[src/rtl/raster_pkg.sv]
// Shared types and width helpers for the triangle rasterizer stages.
package raster_pkg;

    localparam int DEFAULT_WIDTH = 8;

    // Edge function magnitude: 2*WIDTH bits of product, plus sum carry and sign.
    function automatic int edge_width(input int width);
        return 2 * width + 3;
    endfunction

    typedef enum logic [1:0] {
        IDLE,
        SETUP,
        SCAN,
        DONE
    } state_t;

    typedef struct packed {
        logic [DEFAULT_WIDTH-1:0] x;
        logic [DEFAULT_WIDTH-1:0] y;
    } vertex_t;

endpackage

[src/rtl/edge_stepper.sv]
// Incremental edge-function accumulator: steps by A along a row, by B per row.
module edge_stepper
    import raster_pkg::*;
#(
    parameter int EDGE_W = edge_width(DEFAULT_WIDTH)
) (
    input  logic                     clk,
    input  logic                     resetn,
    input  logic                     load,
    input  logic                     step_x,
    input  logic                     step_y,
    input  logic signed [EDGE_W-1:0] a,
    input  logic signed [EDGE_W-1:0] b,
    input  logic signed [EDGE_W-1:0] e0,
    output logic signed [EDGE_W-1:0] e,
    output logic                     ge0,
    output logic                     le0
);

    logic signed [EDGE_W-1:0] row_e;

    always_ff @(posedge clk or negedge resetn) begin
        if (!resetn) begin
            e     <= '0;
            row_e <= '0;
        end else if (load) begin
            e     <= e0;
            row_e <= e0;
        end else if (step_y) begin
            e     <= row_e + b;
            row_e <= row_e + b;
        end else if (step_x) begin
            e <= e + a;
        end
    end

    assign ge0 = !e[EDGE_W-1];
    assign le0 = e[EDGE_W-1] || (e == '0);

endmodule

[src/rtl/max.sv]
// Three-input unsigned maximum.
module max #(
    parameter int WIDTH = 8
) (
    input  logic [WIDTH-1:0] a,
    input  logic [WIDTH-1:0] b,
    input  logic [WIDTH-1:0] c,
    output logic [WIDTH-1:0] y
);

    logic [WIDTH-1:0] ab;

    assign ab = (a > b) ? a : b;
    assign y  = (ab > c) ? ab : c;

endmodule

[src/rtl/min.sv]
// Three-input unsigned minimum.
module min #(
    parameter int WIDTH = 8
) (
    input  logic [WIDTH-1:0] a,
    input  logic [WIDTH-1:0] b,
    input  logic [WIDTH-1:0] c,
    output logic [WIDTH-1:0] y
);

    logic [WIDTH-1:0] ab;

    assign ab = (a < b) ? a : b;
    assign y  = (ab < c) ? ab : c;

endmodule

[src/rtl/tri_raster_walker.sv]
// Triangle scan conversion: bounding-box walk with three incremental edge functions,
// emitting covered pixels on a valid/ready stream.
module tri_raster_walker
    import raster_pkg::*;
#(
    parameter int  WIDTH  = DEFAULT_WIDTH,
    localparam int EDGE_W = edge_width(WIDTH)
) (
    input  logic             clk,
    input  logic             resetn,
    input  logic             in_valid,
    output logic             in_ready,
    input  logic [WIDTH-1:0] x0,
    input  logic [WIDTH-1:0] y0,
    input  logic [WIDTH-1:0] x1,
    input  logic [WIDTH-1:0] y1,
    input  logic [WIDTH-1:0] x2,
    input  logic [WIDTH-1:0] y2,
    output logic             out_valid,
    input  logic             out_ready,
    output logic [WIDTH-1:0] out_x,
    output logic [WIDTH-1:0] out_y,
    output logic             done,
    output logic             busy
);

    state_t                   state;
    logic [WIDTH-1:0]         vx [3];
    logic [WIDTH-1:0]         vy [3];
    logic [WIDTH-1:0]         xmin, xmax, ymin, ymax;
    logic [WIDTH-1:0]         cx, cy;
    logic signed [EDGE_W-1:0] step_a [3];
    logic signed [EDGE_W-1:0] step_b [3];
    logic signed [EDGE_W-1:0] e_start [3];
    logic signed [EDGE_W-1:0] area;
    logic [2:0]               ge0, le0;
    logic                     advance, covered, at_xmax, at_ymax;

    function automatic logic signed [EDGE_W-1:0] zx(input logic [WIDTH-1:0] v);
        return signed'({{(EDGE_W-WIDTH){1'b0}}, v});
    endfunction

    min #(.WIDTH(WIDTH)) u_xmin (.a(vx[0]), .b(vx[1]), .c(vx[2]), .y(xmin));
    max #(.WIDTH(WIDTH)) u_xmax (.a(vx[0]), .b(vx[1]), .c(vx[2]), .y(xmax));
    min #(.WIDTH(WIDTH)) u_ymin (.a(vy[0]), .b(vy[1]), .c(vy[2]), .y(ymin));
    max #(.WIDTH(WIDTH)) u_ymax (.a(vy[0]), .b(vy[1]), .c(vy[2]), .y(ymax));

    assign advance = !out_valid || out_ready;
    assign at_xmax = (cx == xmax);
    assign at_ymax = (cy == ymax);
    assign covered = (&ge0) || (&le0);
    assign busy    = (state != IDLE);

    // Edge i runs from vertex i to vertex (i+1)%3.
    for (genvar i = 0; i < 3; i++) begin : g_edge
        localparam int J = (i + 1) % 3;

        assign step_a[i]  = zx(vy[J]) - zx(vy[i]);
        assign step_b[i]  = zx(vx[i]) - zx(vx[J]);
        assign e_start[i] = (zx(xmin) - zx(vx[i])) * step_a[i]
                          + (zx(ymin) - zx(vy[i])) * step_b[i];

        edge_stepper #(.EDGE_W(EDGE_W)) u_edge (
            .clk    (clk),
            .resetn (resetn),
            .load   (state == SETUP),
            .step_x (state == SCAN && advance && !at_xmax),
            .step_y (state == SCAN && advance && at_xmax && !at_ymax),
            .a      (step_a[i]),
            .b      (step_b[i]),
            .e0     (e_start[i]),
            .e      (),
            .ge0    (ge0[i]),
            .le0    (le0[i])
        );
    end

    assign area = (zx(vx[2]) - zx(vx[0])) * step_a[0]
                + (zx(vy[2]) - zx(vy[0])) * step_b[0];

    always_ff @(posedge clk or negedge resetn) begin
        if (!resetn) begin
            state     <= IDLE;
            in_ready  <= 1'b1;
            out_valid <= 1'b0;
            out_x     <= '0;
            out_y     <= '0;
            done      <= 1'b0;
            cx        <= '0;
            cy        <= '0;
            vx        <= '{default: '0};
            vy        <= '{default: '0};
        end else begin
            done <= 1'b0;
            case (state)
                IDLE: begin
                    if (in_valid && in_ready) begin
                        vx       <= '{x0, x1, x2};
                        vy       <= '{y0, y1, y2};
                        in_ready <= 1'b0;
                        state    <= SETUP;
                    end else begin
                        in_ready <= 1'b1;
                    end
                end
                SETUP: begin
                    cx    <= xmin;
                    cy    <= ymin;
                    state <= (area == '0) ? DONE : SCAN;
                end
                SCAN: begin
                    if (advance) begin
                        out_valid <= covered;
                        if (covered) begin
                            out_x <= cx;
                            out_y <= cy;
                        end
                        // Compare before incrementing so xmax/ymax at full scale never wrap.
                        if (at_xmax) begin
                            if (at_ymax) begin
                                state <= DONE;
                            end else begin
                                cx <= xmin;
                                cy <= cy + WIDTH'(1);
                            end
                        end else begin
                            cx <= cx + WIDTH'(1);
                        end
                    end
                end
                DONE: begin
                    if (!out_valid || out_ready) begin
                        out_valid <= 1'b0;
                        done      <= 1'b1;
                        state     <= IDLE;
                    end
                end
                default: state <= IDLE;
            endcase
        end
    end

endmodule

[config.mk]
export PLATFORM = ihp-sg13g2
export DESIGN_NAME = tri_raster_walker
export DESIGN_NICKNAME = d
export VERILOG_FILES = /design/src/rtl/raster_pkg.sv /design/src/rtl/edge_stepper.sv /design/src/rtl/max.sv /design/src/rtl/min.sv /design/src/rtl/tri_raster_walker.sv
export SDC_FILE = /design/constraint.sdc
export NUM_CORES = 2
export LEC_CHECK = 0
export BUFFER_PORTS_ARGS = -buffer_cell sg13g2_buf_2
export CORE_MARGIN = 25
export CORE_UTILIZATION = 45
export CTS_CLUSTER_SIZE = 7
export DETAILED_ROUTE_END_ITERATION = 6
export SLEW_MARGIN = 10
export SYNTH_ARGS = -nofsm -noshare
export SYNTH_HDL_FRONTEND = slang
export SYNTH_HIERARCHICAL = 1
export SYNTH_SLANG_ARGS = --single-unit
[constraint.sdc]
create_clock -name clk -period 7.6 [get_ports clk]
set_input_delay 0 -clock clk [delete_from_list [all_inputs] [get_ports clk]]
set_output_delay 0 -clock clk [all_outputs]
set_load 0.1 [all_outputs]
==> impl_metrics.py <==
metrics = {
    "status": {
        "outcome": "finished, violations left",
        "violations": "max-fanout violations",
    },
    "global_routing": {
        "grt_overflow": 0,
        "track_usage_pct": 12.4,
        "antenna_found_initial": 0,
        "grt_max_degree": 17,
        "grt_pass1_vias": 66300,
        "grt_pass1_wl_um": 463000,
    },
    "finish": {
        "final_nets": 10400,
        "fin_area_um2": 113000,
        "layout_common_cells": "xnor2_1 (1277), nand2_1 (1167), o21ai_1 (1055)",
        "syn_to_final_growth_pct": -2.43,
        "layout-drive-gt1-share_pct": 3.31,
        "mostFrequentLayoutCell": "xnor2_1",
        "diodes": 0,
    },
    "yosys": {
        "ys_seq_area_share_pct": 8.42,
        "yosys_register_bits": 199,
        "synth-compound-area-share_pct": 23.1,
        "yosys_warnings": 10,
        "mappedNetlistArea_um2": 116000,
        "synth_comb_area_leader": "simple AND/OR/NAND/NOR gates",
        "synth_xor_area_share_pct": 21.3,
        "synth_fp_nets": 10800,
        "synthMuxAreaShare_pct": 2.55,
        "ys_types": 46,
        "netlist_instances": 10700,
        "avgSynthCellArea_um2": 10.8,
        "synth-simple-area-share_pct": 31.3,
    },
    "detailed_routing": {
        "wl_um": 311000,
        "drt-initial-drc-count": 6745,
        "firstDrtPassIters": 6,
        "vias": 73000,
        "drcViolationCount": 0,
        "vias_per_cell": 7.03,
        "postRouteAntennaNets": 0,
        "wl_per_cell_um": 29.9,
    },
    "floorplan": {
        "start_util_pct": 45.5,
        "taps": 0,
        "io_pins": 72,
        "die_h_um": 557,
        "dieArea_um2": 311000,
        "core_area_um2": 255000,
        "rows": 133,
        "die_w_um": 557,
    },
    "sta": {
        "finalSetupViolCount": 0,
        "hold_viol": 0,
        "worst_slew_pin_slew_ns": 0.924,
        "timing.final.ws_setup_ns": 0.316,
        "hold_ws_ns": 0.213,
        "period_share_pct": 95.8,
        "tns_ns": 0,
        "finalCriticalPeriod_ns": 7.28,
        "fin_skew_ns": 0.0251,
        "drv_fanout": 1,
        "drv_slew": 0,
        "max_freq_mhz": 137,
        "max-slew-margin-rel_pct": 63.1,
    },
    "place": {
        "place_hpwl_um": 260000,
        "dp_slack_ns": 0.0978,
        "place_area_um2": 109000,
        "place.gp.congestion": 0.610,
        "io_buffer_count": 71,
    },
    "critical_path": {
        "worstPathRequired_ns": 7.82,
        "r2r_cells": 50,
        "r2r_start": "vy[22]",
        "crit_start": "vy[22]",
        "crit_type": "reg2reg",
        "r2r_end": "g_edge[1].u_edge/e[18]",
        "worst-path-max-fanout": 8,
        "worstPathArrival_ns": 7.50,
        "r2r_setup_slack_ns": 0.32,
        "crit_path_end": "g_edge[1].u_edge/e[18]",
        "end_kind": "flop",
        "cpMaxStageDelayCell": "a221oi_1",
        "path_common_cell": "xnor2_1",
        "crit_path_start_kind": "flop",
        "cpPeakStageDelay_ns": 0.25,
    },
    "clock_network": {
        "htree_num_levels": 5,
        "root_buffer": "buf_16",
        "cts.reportedPaths.clkPinSlew_ns": 0.03,
        "cts_tree": "built",
        "cts_max_path_buffers": 3,
        "numCtsBuffers": 49,
        "clock-sinks": 199,
        "clkLatencyLatePin_ns": 0.35,
    },
    "worst_hold_path": {
        "hp-class": "in2reg",
    },
    "flow_run": {
        "cap_viol_max_count": 0,
    },
}
per-stage QoR:
step           util [%]  instances
4_1_cts            43.9      10300
5_1_grt            44.4      10400
3_3_place_gp       42.7      10200
2_1_floorplan         -      10700
3_5_place_dp       42.7      10200
6_report           44.4      10400
worst max-delay path, delay by kind of cell (launching register included):
family	cells	cell delay, ns
flip-flops	1	0.18
XOR/XNOR	10	1.62
buffers and inverters	9	1.10
multiplexers	1	0.17
AO/OA/AOI/OAI	18	2.41
AND/OR/NAND/NOR	12	1.66
kinds of logic after synthesis:
| group | after synthesis |
|---|---|
| simple gates | 4240 |
| compound gates | 2642 |
| buf+inv | 1760 |
| xor+xnor | 1698 |
| flops | 199 |
| mux | 161 |
flip-flops by register name, summed over array words and instances, names as in the netlist:
name	cells
out_valid	1
out_y	8
done	1
in_ready	1
cy	8
state	2
out_x	8
vx	24
vy	24
cx	8
g_edge.u_edge/e	57
g_edge.u_edge/row_e	57
cell usage after synthesis, drive strengths merged:
library cell  instances  area [µm²]
buf                1336       13100
xnor2              1277       18500
nand2              1182        8610
nor2               1064        7770
o21ai              1055        9570
a21oi               831        7670
inv                 424        2380
xor2                421        6110
nand3               349        3170
nor3                284        2710
a21o                280        3560
nand2b              278        2570
a22oi               255        2770
nor2b               225        2070
and2                224        2040
a221oi              221        3210
dfrbpq              199        9750
or2                 164        1500
mux2                160        2910
nand4               131        1430
nor4                 94        1140
and3                 73         927
or3                  64         813
or4                  39         566
and4                 38         552
nand3b               31         394
mux4                  1        38.1
final cells by class:
type	count	area, µm²
Multi-Input combinational cell	8741	90800
Clock buffer	49	2220
Sequential cell	199	9750
Inverter	424	2390
Clock inverter	7	38.1
Fill cell	16400	142000
Timing Repair Buffer	970	7850
worst min path at each step:
stage               startpoint  endpoint  cells after the start
CTS                      y2[6]     vy[6]                      3
floorplan               resetn     cx[0]                      0
global route             y2[4]     vy[4]                      3
finish                   y2[4]     vy[4]                      3
detailed placement       y2[6]     vy[6]                      2
global placement         y2[6]     vy[6]                      2
timing repair:
item,in CTS,in global routing
endpoints found under the setup margin,0,38
hold buffers,52,0
gates resized for setup,0,34
setup buffers,0,112
endpoints found under the hold margin,54,0
layer usage:
metal | GRT usage, % | share of wire (%) | vias to the layer above | wire [µm]
Metal5 | 0.348 | 1.2 | - | 3580
Metal4 | 2.00 | 12 | 238 | 36000
Metal3 | 19.6 | 43 | 4428 | 134000
Metal2 | 28.6 | 44 | 33300 | 137000
Metal1 | - | - | 35000 | -
Power is not shown: default switching activity piles up to over one toggle a cycle in this logic, so the estimate is an artifact.
